--- config.mk ---
export PLATFORM = ihp-sg13g2
export DESIGN_NAME = retire_trace_buffer_flat
export DESIGN_NICKNAME = d
export VERILOG_FILES = /design/src/rtl/retire_trace_buffer_if.sv /design/src/rtl/retire_trace_buffer.sv /design/src/flat_wrapper.sv
export SDC_FILE = /design/constraint.sdc
export NUM_CORES = 1
export LEC_CHECK = 0
export BUFFER_PORTS_ARGS = -buffer_cell sg13g2_buf_2
export CORE_MARGIN = 24
export CORE_UTILIZATION = 60
export DETAILED_ROUTE_END_ITERATION = 10
export PLACE_DENSITY = 0.82
export SLEW_MARGIN = 20
export SYNTH_ARGS = -nofsm -noshare
export SYNTH_HDL_FRONTEND = slang
export SYNTH_SLANG_ARGS = --single-unit
export TNS_END_PERCENT = 5
--- constraint.sdc ---
create_clock -name clk -period 2.5 [get_ports clk]
set_input_delay 0.5 -clock clk [delete_from_list [all_inputs] [get_ports clk]]
set_output_delay 0.5 -clock clk [all_outputs]
set_load 0.005 [all_outputs]
--- src/rtl/retire_trace_buffer_if.sv ---
// Retirement-trace bus bundle.
// Carries the retire-event side (ret_*, halt) from the CPU writeback stage and
// the record side (rec_*, level, drop_cnt, done) toward the trace logger.
//   slave  : the trace buffer itself
//   master : the environment (retire source + logger)
interface retire_trace_buffer_if #(
  parameter int DEPTH = 8,
  parameter int CNT_W = 8
);
  localparam int LW = $clog2(DEPTH) + 1;

  logic             ret_valid;
  logic [1:0]       ret_kind;
  logic [15:0]      ret_pc;
  logic [15:0]      ret_addr;
  logic [15:0]      ret_data;
  logic             halt;
  logic             rec_ready;
  logic             rec_valid;
  logic [1:0]       rec_kind;
  logic [15:0]      rec_pc;
  logic [15:0]      rec_addr;
  logic [15:0]      rec_data;
  logic [15:0]      rec_seq;
  logic [LW-1:0]    level;
  logic [CNT_W-1:0] drop_cnt;
  logic             done;

  modport slave (
    input  ret_valid, ret_kind, ret_pc, ret_addr, ret_data, halt, rec_ready,
    output rec_valid, rec_kind, rec_pc, rec_addr, rec_data, rec_seq,
           level, drop_cnt, done
  );

  modport master (
    output ret_valid, ret_kind, ret_pc, ret_addr, ret_data, halt, rec_ready,
    input  rec_valid, rec_kind, rec_pc, rec_addr, rec_data, rec_seq,
           level, drop_cnt, done
  );
endinterface

--- src/rtl/retire_trace_buffer.sv ---
// Retirement trace buffer.
// Packs each retired instruction (kind, pc, addr, data, sequence number) into a
// record and queues it in a first-word-fall-through FIFO drained by the trace
// logger over a valid/ready handshake. On halt, new events are refused, the
// FIFO drains, and done is raised and held until reset.
// Ports:
//   clk    : clock, all state on posedge
//   rst_n  : asynchronous active-low reset
//   bus    : retire_trace_buffer_if.slave (ret_* / halt in, rec_* / level /
//            drop_cnt / done out)
//
// state | meaning
// RUN   | accepting retire events
// DRAIN | halt seen; events ignored, FIFO draining
// DONE  | halted and empty; done=1 until reset
module retire_trace_buffer #(
  parameter int DEPTH = 8,
  parameter int CNT_W = 8
) (
  input  logic                  clk,
  input  logic                  rst_n,
  retire_trace_buffer_if.slave  bus
);
  localparam int AW = $clog2(DEPTH);
  localparam int LW = AW + 1;
  localparam int RW = 2 + 16 * 4;

  typedef enum logic [1:0] {S_RUN, S_DRAIN, S_DONE} state_t;

  state_t           state, state_nxt;
  logic             accepting;
  logic             done;

  logic [RW-1:0]    mem [DEPTH];
  logic [AW-1:0]    wr_ptr, rd_ptr;
  logic [LW-1:0]    level_q;
  logic [15:0]      seq_q;
  logic [CNT_W-1:0] drop_q;

  logic             rec_valid, full, pop, push_req, do_push, drop;
  logic [RW-1:0]    head;

  assign rec_valid = (level_q != '0);
  assign full      = (level_q == LW'(DEPTH));
  assign pop       = rec_valid && bus.rec_ready;
  assign push_req  = accepting && bus.ret_valid && (bus.ret_kind != 2'b11);
  // A full FIFO can still take a record when the head leaves in the same cycle.
  assign do_push   = push_req && (!full || pop);
  assign drop      = push_req && full && !pop;

  always_ff @(posedge clk) begin
    if (do_push)
      mem[wr_ptr] <= {bus.ret_kind, bus.ret_pc, bus.ret_addr, bus.ret_data, seq_q};
  end

  always_ff @(posedge clk or negedge rst_n) begin
    if (!rst_n) begin
      wr_ptr  <= '0;
      rd_ptr  <= '0;
      level_q <= '0;
      seq_q   <= '0;
      drop_q  <= '0;
    end else begin
      if (do_push) wr_ptr <= wr_ptr + 1'b1;
      if (pop)     rd_ptr <= rd_ptr + 1'b1;
      case ({do_push, pop})
        2'b10:   level_q <= level_q + LW'(1);
        2'b01:   level_q <= level_q - LW'(1);
        default: level_q <= level_q;
      endcase
      // Dropped records still burn a sequence number so gaps are visible downstream.
      if (push_req) seq_q <= seq_q + 16'd1;
      if (drop && (drop_q != '1)) drop_q <= drop_q + CNT_W'(1);
    end
  end

  always_ff @(posedge clk or negedge rst_n) begin
    if (!rst_n) state <= S_RUN;
    else        state <= state_nxt;
  end

  always_comb begin
    state_nxt = state;
    case (state)
      S_RUN:   if (bus.halt) state_nxt = S_DRAIN;
      S_DRAIN: if (level_q == '0) state_nxt = S_DONE;
      S_DONE:  state_nxt = S_DONE;
      default: state_nxt = S_RUN;
    endcase
  end

  always_comb begin
    accepting = 1'b0;
    done      = 1'b0;
    case (state)
      S_RUN:   accepting = 1'b1;
      S_DONE:  done      = 1'b1;
      default: ;
    endcase
  end

  // Head record is forced to zero while empty so stale storage never shows.
  assign head          = rec_valid ? mem[rd_ptr] : '0;
  assign bus.rec_valid = rec_valid;
  assign bus.rec_kind  = head[65:64];
  assign bus.rec_pc    = head[63:48];
  assign bus.rec_addr  = head[47:32];
  assign bus.rec_data  = head[31:16];
  assign bus.rec_seq   = head[15:0];
  assign bus.level     = level_q;
  assign bus.drop_cnt  = drop_q;
  assign bus.done      = done;
endmodule

--- src/flat_wrapper.sv ---
// flat-port wrapper written by rule: the top's interface ports become plain ports
module retire_trace_buffer_flat 
#(
  parameter int DEPTH = 8,
  parameter int CNT_W = 8
)
  (clk, rst_n, bus_ret_valid, bus_ret_kind, bus_ret_pc, bus_ret_addr, bus_ret_data, bus_halt, bus_rec_ready, bus_rec_valid, bus_rec_kind, bus_rec_pc, bus_rec_addr, bus_rec_data, bus_rec_seq, bus_level, bus_drop_cnt, bus_done);
  retire_trace_buffer_if #(.DEPTH(DEPTH), .CNT_W(CNT_W)) bus_i ();
  input  logic clk;
  input  logic rst_n;
  input wire logic [$bits(bus_i.ret_valid)-1:0] bus_ret_valid;
  input wire logic [$bits(bus_i.ret_kind)-1:0] bus_ret_kind;
  input wire logic [$bits(bus_i.ret_pc)-1:0] bus_ret_pc;
  input wire logic [$bits(bus_i.ret_addr)-1:0] bus_ret_addr;
  input wire logic [$bits(bus_i.ret_data)-1:0] bus_ret_data;
  input wire logic [$bits(bus_i.halt)-1:0] bus_halt;
  input wire logic [$bits(bus_i.rec_ready)-1:0] bus_rec_ready;
  output wire logic [$bits(bus_i.rec_valid)-1:0] bus_rec_valid;
  output wire logic [$bits(bus_i.rec_kind)-1:0] bus_rec_kind;
  output wire logic [$bits(bus_i.rec_pc)-1:0] bus_rec_pc;
  output wire logic [$bits(bus_i.rec_addr)-1:0] bus_rec_addr;
  output wire logic [$bits(bus_i.rec_data)-1:0] bus_rec_data;
  output wire logic [$bits(bus_i.rec_seq)-1:0] bus_rec_seq;
  output wire logic [$bits(bus_i.level)-1:0] bus_level;
  output wire logic [$bits(bus_i.drop_cnt)-1:0] bus_drop_cnt;
  output wire logic [$bits(bus_i.done)-1:0] bus_done;
  assign bus_i.ret_valid = bus_ret_valid;
  assign bus_i.ret_kind = bus_ret_kind;
  assign bus_i.ret_pc = bus_ret_pc;
  assign bus_i.ret_addr = bus_ret_addr;
  assign bus_i.ret_data = bus_ret_data;
  assign bus_i.halt = bus_halt;
  assign bus_i.rec_ready = bus_rec_ready;
  assign bus_rec_valid = bus_i.rec_valid;
  assign bus_rec_kind = bus_i.rec_kind;
  assign bus_rec_pc = bus_i.rec_pc;
  assign bus_rec_addr = bus_i.rec_addr;
  assign bus_rec_data = bus_i.rec_data;
  assign bus_rec_seq = bus_i.rec_seq;
  assign bus_level = bus_i.level;
  assign bus_drop_cnt = bus_i.drop_cnt;
  assign bus_done = bus_i.done;
  retire_trace_buffer #(.DEPTH(DEPTH), .CNT_W(CNT_W)) u_core (.clk(clk), .rst_n(rst_n), .bus(bus_i));
endmodule
--- ihp-sg13g2_excerpts/config.mk ---
# Excerpt of ihp-sg13g2/config.mk
# The design's config.mk overrides what is set with ?=.
export DONT_USE_CELLS += \
sg13g2_lgcp_1 \
sg13g2_sighold \
sg13g2_slgcp_1 \
sg13g2_dfrbp_2
export IO_PLACER_V ?= Metal2
export IO_PLACER_H ?= Metal3
export CORE_MARGIN ?= 17.5
export PLACE_DENSITY ?= 0.65
export MIN_ROUTING_LAYER    ?= Metal2
export MAX_ROUTING_LAYER    ?= Metal5
--- ihp-sg13g2_excerpts/tech.lef ---
# Excerpt of ihp-sg13g2/lef/sg13g2_tech.lef
LAYER Metal1
  TYPE ROUTING ;
  DIRECTION HORIZONTAL ;
  PITCH 0.42 ;
  WIDTH 0.16 ;
END Metal1
LAYER Metal2
  TYPE ROUTING ;
  DIRECTION VERTICAL ;
  PITCH 0.48 ;
  WIDTH 0.20 ;
END Metal2
LAYER Metal3
  TYPE ROUTING ;
  DIRECTION HORIZONTAL ;
  PITCH 0.42 ;
  WIDTH 0.20 ;
END Metal3
LAYER Metal4
  TYPE ROUTING ;
  DIRECTION VERTICAL ;
  PITCH 0.48 ;
  WIDTH 0.20 ;
END Metal4
LAYER Metal5
  TYPE ROUTING ;
  DIRECTION HORIZONTAL ;
  PITCH 0.42 ;
  WIDTH 0.20 ;
END Metal5
# Excerpt of ihp-sg13g2/lef/sg13g2_stdcell.lef
SITE CoreSite
  CLASS CORE ;
  SIZE 0.48 BY 3.78 ;
END CoreSite
--- ihp-sg13g2_excerpts/setRC.tcl ---
# Excerpt of ihp-sg13g2/setRC.tcl
# kohm/um and pF/um, for estimates until the routed wires are extracted.
set_layer_rc -layer Metal2 -resistance 2.53519E-03 -capacitance 1.69121E-04
set_layer_rc -layer Metal3 -resistance 1.54329E-03 -capacitance 1.82832E-04
set_layer_rc -layer Metal4 -resistance 6.31424E-04 -capacitance 1.66454E-04
set_layer_rc -layer Metal5 -resistance 6.84051E-04 -capacitance 8.57431E-05
set_wire_rc -signal -resistance 2.07259E-03 -capacitance 1.73072E-04
set_wire_rc -clock -resistance 2.48603E-03 -capacitance 1.44812E-04
--- ihp-sg13g2_excerpts/cells.lib ---
/* Excerpt of the cell library that the flow read, with its values unchanged. Cells: for some kinds
   of gate, the type with the most instances after synthesis of run 1. Some cells of the worst setup
   path after layout of run 1 are included. Delay tables are given for some arcs of that path. The
   other tables are samples, cut to their first index points. Everything else is left out. */
/* ihp-sg13g2/lib/sg13g2_stdcell_typ_1p20V_25C.lib */
library (sg13g2_stdcell_typ_1p20V_25C) {
  delay_model : table_lookup;
  capacitive_load_unit (1,pf);
  leakage_power_unit : "1pW";
  time_unit : "1ns";
  voltage_unit : "1V";
  nom_temperature : 25;
  nom_voltage : 1.2;
  operating_conditions (sg13g2_stdcell_typ_1p20V_25C) {
    process : 1;
    temperature : 25;
    voltage : 1.2;
  }
  power_lut_template (POWER_7x7ds1) {
    variable_1 : input_transition_time;
    variable_2 : total_output_net_capacitance;
  }
  lu_table_template (TIMING_DELAY_7x7ds1) {
    variable_1 : input_net_transition;
    variable_2 : total_output_net_capacitance;
  }
  power_lut_template (passive_POWER_7x1ds1) {
    variable_1 : input_transition_time;
  }
  cell (sg13g2_buf_1) {
    area : 7.2576;
    cell_leakage_power : 110.317;
    pin (X) {
      direction : "output";
      function : "A";
      timing () {
        related_pin : "A";
        timing_sense : positive_unate;
        timing_type : combinational;
        cell_rise (TIMING_DELAY_7x7ds1) {
          index_1 ("0.0186, 0.0966, 0.174, 0.3294, 0.6408, 1.263, 2.5074");
          index_2 ("0.001, 0.0234, 0.039, 0.0648, 0.108, 0.18, 0.3");
          values ( \
            "0.0497009, 0.115315, 0.158891, 0.230819, 0.350969, 0.551218, 0.884669", \
            "0.0829743, 0.149228, 0.192875, 0.26469, 0.385024, 0.585176, 0.91895", \
            "0.103788, 0.170779, 0.214343, 0.286279, 0.406452, 0.606907, 0.940268", \
            "0.132908, 0.202704, 0.246186, 0.317797, 0.437829, 0.63809, 0.971759", \
            "0.172056, 0.249008, 0.292117, 0.363637, 0.483223, 0.683356, 1.01661", \
            "0.224761, 0.315172, 0.358203, 0.429152, 0.5489, 0.747993, 1.08054", \
            "0.295565, 0.406667, 0.45348, 0.525325, 0.64542, 0.845755, 1.1786" \
          );
        }
      }
    }
    pin (A) {
      direction : "input";
      capacitance : 0.00226339;
    }
  }
  cell (sg13g2_dfrbpq_1) {
    area : 48.9888;
    cell_leakage_power : 510.516;
    pin (Q) {
      direction : "output";
      function : "IQ";
    }
    pin (CLK) {
      direction : "input";
      capacitance : 0.00276968;
      internal_power () {
        rise_power (passive_POWER_7x1ds1) {
          index_1 ("0.0186, 0.0966, 0.174");
          values ( \
            "0.0110468, 0.0106605, 0.0106869" \
          );
        }
      }
    }
    pin (D) {
      direction : "input";
      capacitance : 0.00141962;
    }
    pin (RESET_B) {
      direction : "input";
      capacitance : 0.00508666;
    }
    ff (IQ,IQN) {
      clear : "RESET_B'";
      clocked_on : "CLK";
      next_state : "D";
    }
  }
  cell (sg13g2_mux2_1) {
    area : 18.144;
    cell_leakage_power : 246.339;
    pin (X) {
      direction : "output";
      function : "(!S*A0)+(S*A1)";
      internal_power () {
        related_pin : "S";
        rise_power (POWER_7x7ds1) {
          index_1 ("0.0186, 0.0966");
          index_2 ("0.001, 0.0234");
          values ( \
            "0.00907677, 0.00945737", \
            "0.00898543, 0.00934673" \
          );
        }
      }
    }
    pin (A0) {
      direction : "input";
      capacitance : 0.00278055;
    }
    pin (A1) {
      direction : "input";
      capacitance : 0.00288461;
    }
    pin (S) {
      direction : "input";
      capacitance : 0.00505031;
    }
  }
  cell (sg13g2_nand2_1) {
    area : 7.2576;
    cell_leakage_power : 81.2456;
    pin (Y) {
      direction : "output";
      function : "!(A*B)";
    }
    pin (A) {
      direction : "input";
      capacitance : 0.00288593;
    }
    pin (B) {
      direction : "input";
      capacitance : 0.00297812;
    }
  }
  cell (sg13g2_nand2b_1) {
    area : 9.072;
    pin (Y) {
      direction : "output";
      function : "!(!A_N*B)";
      timing () {
        related_pin : "B";
        timing_sense : negative_unate;
        timing_type : combinational;
        cell_fall (TIMING_DELAY_7x7ds1) {
          index_1 ("0.0186, 0.0966, 0.174, 0.3294, 0.6408, 1.263, 2.5074");
          index_2 ("0.001, 0.0234, 0.039, 0.0648, 0.108, 0.18, 0.3");
          values ( \
            "0.0378554, 0.132506, 0.196462, 0.302053, 0.478916, 0.773413, 1.26427", \
            "0.0611691, 0.167966, 0.232847, 0.338875, 0.515902, 0.81089, 1.30158", \
            "0.0754259, 0.198831, 0.266945, 0.37446, 0.551809, 0.846785, 1.33795", \
            "0.0940075, 0.24977, 0.326231, 0.441276, 0.622631, 0.918241, 1.40941", \
            "0.118875, 0.329258, 0.423382, 0.556032, 0.754215, 1.0608, 1.55492", \
            "0.15409, 0.447406, 0.570418, 0.737968, 0.97323, 1.31611, 1.83709", \
            "0.205912, 0.609021, 0.783527, 1.00924, 1.31097, 1.72908, 2.32408" \
          );
        }
      }
    }
    pin (A_N) {
      direction : "input";
      capacitance : 0.00224218;
    }
    pin (B) {
      direction : "input";
      capacitance : 0.00302537;
    }
  }
}
# Use of the excerpt's cells after synthesis of run 1
[synth_cells_by_type]
columns = ["lib_cell", "count", "total_area_um2"]
rows = [
  ["dfrbpq_1", 564, 27629.7],
  ["mux2_1", 530, 9616.3],
  ["buf_1", 111, 805.6],
  ["nand2_1", 79, 573.4],
  ["nand2b_1", 69, 626.0],
  ["types not in the excerpt (31)", 418, 8534.9],
  ["all cells", 1771, 47785.8],
]

# Worst setup path after layout of run 1, arc by arc
# Extracted parasitics: loads include the wires, and delays are computed at the effective capacitance, not at the whole load.
[layout_path_start]
path_kind = "register -> output"
launch_clock_arrival_ns = 0.3198
[layout_path_arcs]
columns = ["lib_cell", "pins", "edge_in_out", "wire_delay_in_ns", "in_slew_ns", "fanout", "load_pF", "cell_delay_ns", "t_out_ns"]
rows = [
  ["dfrbpq_1", "CLK->Q", "rise->rise", 0.0000, 0.0241, 8, 0.0716, 0.3566, 0.6764],
  ["buf_1", "A->X", "rise->rise", 0.0024, 0.2933, 6, 0.0476, 0.2622, 0.9410],
  ["buf_1", "A->X", "rise->rise", 0.0011, 0.1996, 8, 0.0699, 0.3044, 1.2466],
  ["mux4_1", "S1->X", "rise->rise", 0.0022, 0.2885, 1, 0.0040, 0.1559, 1.4046],
  ["nand2b_1", "B->Y", "rise->fall", 0.0000, 0.0454, 1, 0.0039, 0.0586, 1.4633],
  ["a21oi_1", "A2->Y", "fall->rise", 0.0000, 0.0392, 1, 0.0138, 0.1382, 1.6015],
  ["buf_2", "A->X", "rise->rise", 0.0004, 0.1466, 1, 0.0089, 0.1216, 1.7234],
]
[layout_path_end]
arrival_time_ns = 1.7236
required_ns = 2.0000
path_slack_ns = 0.2764

==> results of run 1 <==
==> final timing paths <==
check | from | endpoint
hold / removal | u_core.seq_q[15] | u_core.seq_q[15]
min in group asynchronous | rst_n | u_core.seq_q[14]
setup / recovery | u_core.rd_ptr[1] | bus_rec_seq[5]
setup reg to reg | u_core.state[1] | u_core.mem[4][63]
hold reg to reg | u_core.seq_q[15] | u_core.seq_q[15]
max in group asynchronous | rst_n | u_core.bus.drop_cnt[0]
==> logic make-up after synthesis <==
logic type | Yosys count | share of synthesized area
muxes | 662 | 0.3065
DFF | 564 | 0.5782
other | 1 | 0.0001519
and+or+nand+nor | 225 | 0.04218
buffers and inverters | 219 | 0.05065
xor gates and xnor gates | 26 | 0.007898
AOI/OAI and AO/OA | 74 | 0.01443
==> registers in the layout, indices dropped and copies added, names as in the netlist <==
register,count
u_core.wr_ptr,3
u_core.state,2
u_core.mem,528
u_core.bus.drop_cnt,8
u_core.bus.level,4
u_core.seq_q,16
u_core.rd_ptr,3
==> report_power, final <==
group          total (mW)  switching, mW  internal [mW]
Combinational        8.38           3.13           5.25
Sequential           18.0           1.28           16.7
Clock                8.35           2.72           5.63
==> area by class of cell <==
type                       instances  area, sq um
clock inverter                     1        10.89
timing repair buffer             357         3075
multi-input combinational        987        17730
sequential                       564        27630
inverter                          11        61.69
tie                              528         3832
fill                            3051        22080
clock buffer                      97         4400
==> synthesized netlist by cell type, types with 2 or more instances <==
master    instances  area share
a21oi_1          69       0.013
a221oi_1          2     0.00061
a22oi_1           2     0.00045
and2_1            5     0.00095
and3_1            5      0.0013
and4_1            3     0.00091
buf_1           111       0.017
buf_16            5      0.0047
buf_2            45      0.0085
buf_4            21      0.0064
buf_8            26       0.013
dfrbpq_1        564        0.58
inv_1            10      0.0011
mux2_1          530        0.20
mux4_1          132        0.11
nand2_1          79       0.012
nand2b_1         69       0.013
nand3_1          10      0.0019
nand4_1          10      0.0023
nor2_1           10      0.0015
nor2b_1           3     0.00057
nor3_1            7      0.0013
nor4_1           11      0.0025
nor4_2            2     0.00091
or2_1             3     0.00057
or3_1             2     0.00053
or4_1             2     0.00061
xnor2_1          20      0.0061
xor2_1            6      0.0018
==> worst reg2reg max path, stage delays in order (launching register included) <==
cell      delay [ns]
dfrbpq_1        0.21
nand2b_2        0.14
nor3_2          0.20
buf_1           0.18
nand4_1         0.45
buf_4           0.24
buf_1           0.14
mux2_1          0.16
==> metal layers <==
metal / GRT usage / vias up / wire length, microns
Metal2: 0.2472 / 7057 / 45800
Metal3: 0.1555 / 166 / 35620
Metal4: 0.001296 / 0 / 1198
Metal1: - / 7984 / -
Metal5: 0 / - / 0
==> reports/metrics.csv, run 1 <==
metric,value,unit
RePlAce Congestion,0.4891,
worst hold path type,reg -> reg,
"Max FO, Critical Path",8,
result of the run,finished with violations,
gr usage total,0.09869,
PD cells,612.6,nW/um^2
Post-CTS Setup Bufs,0,
global-route wire length before repair,126300,microns
post-route cell area,56740,sq um
utilization after layout,0.7199,
# clock sinks,564,
share of the yosys chip area belonging to registers,0.5782,
vias,15207,
core footprint,78810,sq um
Syn Area/Cell,26.98,sq um
"Arr. time, crit path",1.72,ns
initial antenna violation count,0,
Slew HR,0.8027,
P_leak,1836,nW
cts repair resizes,0,
post-route ant nets,0,
measured slew at the worst slew-check pin,0.4947,ns
share of cells above drive strength 1,0.1143,
cell family contributing the most delay on the critical path,buffers and inverters,
R2R cell count,7,
RSZ-0062 raised after global routing,no,
CP Capture Type,output port,
CTS tree,done,
violated checks,max-fanout violations,
n_diodes,0,
final setup margin,0.2764,ns
final period utilization,0.8894,
Root Buffer,buf_16,
HPWL Detailed,60940,microns
TNS Setup,0,ns
die width,330.2,microns
"Clk Latency, worst-skew pair",0.32,ns
Setup crit start kind,flop,
Port Buf Inserts,134,
CP Buf/Inv Count,3,
Yosys warnings,1,
Most Frequent Cell on Critical Path,buf_1,
Final min period,2.224,ns
WL final,82620,microns
worst-case vdd ir drop,11280,uV
Netlist cell types,36,
Synth Flop Type,dfrbpq_1,
Layout Nets,2592,
Yosys reg bits,564,
vias per inst,5.975,
Crit-path slowest cell,dfrbpq_1,
Hold Crit Depth,1,
Ports,135,
most frequent cells in the layout,"dfrbpq_1, mux2_1, tiehi",
Mapped Area,47790,sq um
Max Cap Viol,0,
Avg WL per Cell,32.47,microns
Clock Skews,0.005573,ns
CTS buffer count,88,
drt drc,0,
Non-Filler Instances,2545,
placed cell count,2447,
Clock Tree Buf Depth,3,
DRT iter0 DRCs,539,
final hold vios,0,
Final setup viols,0,
Tot Pwr,34.76,mW
drt pass-1 iters,4,
num tapcells,0,
global route total overflow,0,
max-fanout violation count,1,
htree depth,4,
Initial Util,0.6063,
Setup Slack @ Placement,0.2784,ns
CP Class,reg -> out,
"CTS clk-pin slew, worst paths",0.02,ns
Synth Instances,1771,
crit-path cells,buf_1 > buf_1 > mux4_1 > nand2b_1 > a21oi_1 > buf_2,
Die Area,109000,sq um
placed inst area,52330,sq um
num rows,74,
number of global-route vias before repair,16950,
largest net degree at the start of global routing,17,
Post-CTS Hold Buffers,0,
Stages on worst setup path,6,
max frequency,449.7,MHz
Worst Path Required,2.00,ns
"commonest non-fill, non-tap cell in the layout",dfrbpq_1,
die height,330.2,microns
Slew Limit Fails,0,
Area Growth Syn to Fin,18.73,%
"slowest stage delay, CP",0.36,ns
Hold Slack,0.2815,ns
r2r setup slk,0.66,ns
Power figures use the tool's default switching activity.
==> run 2: changes to the inputs <==
--- a/config.mk
+++ b/config.mk
@@ -7,9 +7,8 @@
 export LEC_CHECK = 0
 export BUFFER_PORTS_ARGS = -buffer_cell sg13g2_buf_2
 export CORE_MARGIN = 24
-export CORE_UTILIZATION = 60
+export CORE_UTILIZATION = 40
 export DETAILED_ROUTE_END_ITERATION = 10
-export PLACE_DENSITY = 0.82
 export SLEW_MARGIN = 20
 export SYNTH_ARGS = -nofsm -noshare
 export SYNTH_HDL_FRONTEND = slang
==> run 2 against run 1 <==
The flow still finishes with violations (max-fanout violations). Critical path depth unchanged. Register-to-register slack improved by 0.08 ns. Flip-flop and latch count unchanged. Final cell count is 0.20% lower. Wire length up 1.1%. Utilization decreased by 24 points. Sequential share of layout area grew 0.058 points. Largest power group unchanged. Non-clock buffer count down 5.
==> reports/metrics.csv, run 2 (synthesis gave the netlist of run 1 again) <==
metric,value,unit,change
"Max FO, Critical Path",8,,unchanged
crit-path cells,buf_4 > buf_2 > mux4_1 > nand2b_1 > a21oi_1 > buf_2,,
most frequent cells in the layout,"dfrbpq_1, mux2_1, tiehi",,
global routing usage on Metal4,0,,-0.001296
num tapcells,0,,unchanged
die height,393.6,microns,+19%
Clock Skews,0.007768,ns,+0.002195 ns
CP Capture Type,output port,,
post-route ant nets,0,,unchanged
die width,393.6,microns,+19%
share of cells above drive strength 1,0.1189,,+0.004556
PD cells,612.2,nW/um^2,about the same
P_leak,4215,nW,+130%
RePlAce Congestion,0.5073,,+3.7%
Post-CTS Setup Bufs,0,,unchanged
final hold vios,0,,unchanged
"CTS clk-pin slew, worst paths",0.02,ns,about the same
Ports,135,,unchanged
Metal3 usage,0.1160,,-0.03950
measured slew at the worst slew-check pin,0.3955,ns,-0.09926 ns
Post-CTS Hold Buffers,0,,unchanged
fillers,6287,,+110%
r2r setup slk,0.74,ns,+0.08 ns
Final setup viols,0,,unchanged
htree depth,4,,unchanged
max-fanout violation count,1,,unchanged
cell family contributing the most delay on the critical path,buffers and inverters,,
vias per inst,5.847,,-2.1%
"commonest non-fill, non-tap cell in the layout",dfrbpq_1,,
WL final,83500,microns,+1.1%
global-route wire length before repair,126600,microns,+0.22%
Port Buf Inserts,134,,unchanged
CTS buffer count,88,,unchanged
TNS Setup,0,ns,unchanged
Metal2 usage,0.1699,,-0.07728
global route total overflow,0,,unchanged
vias,14851,,-2.3%
core footprint,117600,sq um,+49%
final setup margin,0.2378,ns,-0.03866 ns
final period utilization,0.9049,,+0.01546
global routing's busiest layer,Metal2,,
drt pass-1 iters,4,,unchanged
num rows,90,,+22%
DRT iter0 DRCs,629,,+17%
number of global-route vias before repair,16868,,-0.48%
result of the run,finished with violations,,
Setup crit start kind,flop,,
max frequency,442.0,MHz,-1.7%
Tot Pwr,34.70,mW,-0.17%
"Arr. time, crit path",1.76,ns,+0.04 ns
CP Class,reg -> out,,
n_diodes,0,,unchanged
Non-Filler Instances,2540,,-0.20%
violated checks,max-fanout violations,,
Clock Tree Buf Depth,3,,unchanged
Final min period,2.262,ns,+0.03866 ns
CTS tree,done,,
Most Frequent Cell on Critical Path,buf_2,,
CP Buf/Inv Count,3,,unchanged
Layout Nets,2587,,-0.19%
Avg WL per Cell,32.87,microns,+1.3%
drt drc,0,,unchanged
flip-flop and latch area,27630,sq um,unchanged
Crit-path slowest cell,dfrbpq_1,,
Die Area,154900,sq um,+42%
Root Buffer,buf_16,,
cts repair resizes,0,,unchanged
Max Cap Viol,0,,unchanged
gr usage total,0.07027,,-0.02842
"slowest stage delay, CP",0.29,ns,-0.07 ns
Slew HR,0.8423,,+0.03958
max FFs per register,528,,unchanged
"Clk Latency, worst-skew pair",0.34,ns,+0.02 ns
Setup Slack @ Placement,0.3474,ns,+0.06901 ns
HPWL Detailed,62070,microns,+1.9%
Biggest register,u_core.mem,,
worst-case vdd ir drop,7018,uV,-38%
area of the multi-input gates,17730,sq um,unchanged
Initial Util,0.4064,,-0.1999
Worst Path Required,2.00,ns,about the same
RSZ-0062 raised after global routing,no,,
largest net degree at the start of global routing,17,,unchanged
Slew Limit Fails,0,,unchanged
# clock sinks,564,,unchanged
initial antenna violation count,0,,unchanged
placed cell count,2442,,-0.20%
worst hold path type,reg -> reg,,
Area Growth Syn to Fin,18.59,%,
[run 2: layout make-up]
class	instances	area share
sequential	564	0.4875
multi-input combinational	987	0.3128
clock buffer	97	0.07764
tie	528	0.06762
timing repair buffer	352	0.05308
inverter	11	0.001089
clock inverter	1	0.0001921
[run 2: metrics by stage]
step | hold slack, ns | area [sq um] | util
CTS | 0.2847 | 56670 | 0.4820
finish | 0.2830 | 56670 | 0.4820
floorplan | 0.2838 | 51610 | -
global route | 0.2995 | 56670 | 0.4820
global placement | 0.2787 | 52260 | 0.4445
detailed placement | 0.2775 | 52260 | 0.4445
[run 2: worst paths after layout]
| check | from | to | depth (start not counted) |
|---|---|---|---|
| worst max register to register | u_core.state[0] | u_core.mem[7][59] | 6 |
| worst min-delay path | u_core.seq_q[12] | u_core.seq_q[12] | 1 |
| max in group asynchronous | rst_n | u_core.seq_q[1] | 4 |
| worst max-delay path | u_core.rd_ptr[0] | bus_rec_addr[6] | 6 |
| min in group asynchronous | rst_n | u_core.seq_q[7] | 1 |
| worst min register to register | u_core.seq_q[12] | u_core.seq_q[12] | 1 |
[run 2: report_power, final]
part           internal [mW]  switching, mW
logic                   5.25           3.10
clock network           5.63           2.78
registers               16.7           1.19
total                   27.6           7.07
[run 2: worst reg2reg max path, stage delays in order, from the launching register on]
cell and delay [ns]:
dfrbpq_1 0.23, inv_2 0.07, nand3_1 0.26, nor4_1 0.30
buf_1 0.33, buf_2 0.25, mux2_1 0.19
[run 2: metal layers]
metal   routed length (microns)  vias to the layer above
Metal2                    45660                     6805
Metal5                        0                        -
Metal3                    37010                       92
Metal1                        -                     7954
Metal4                      828                        0
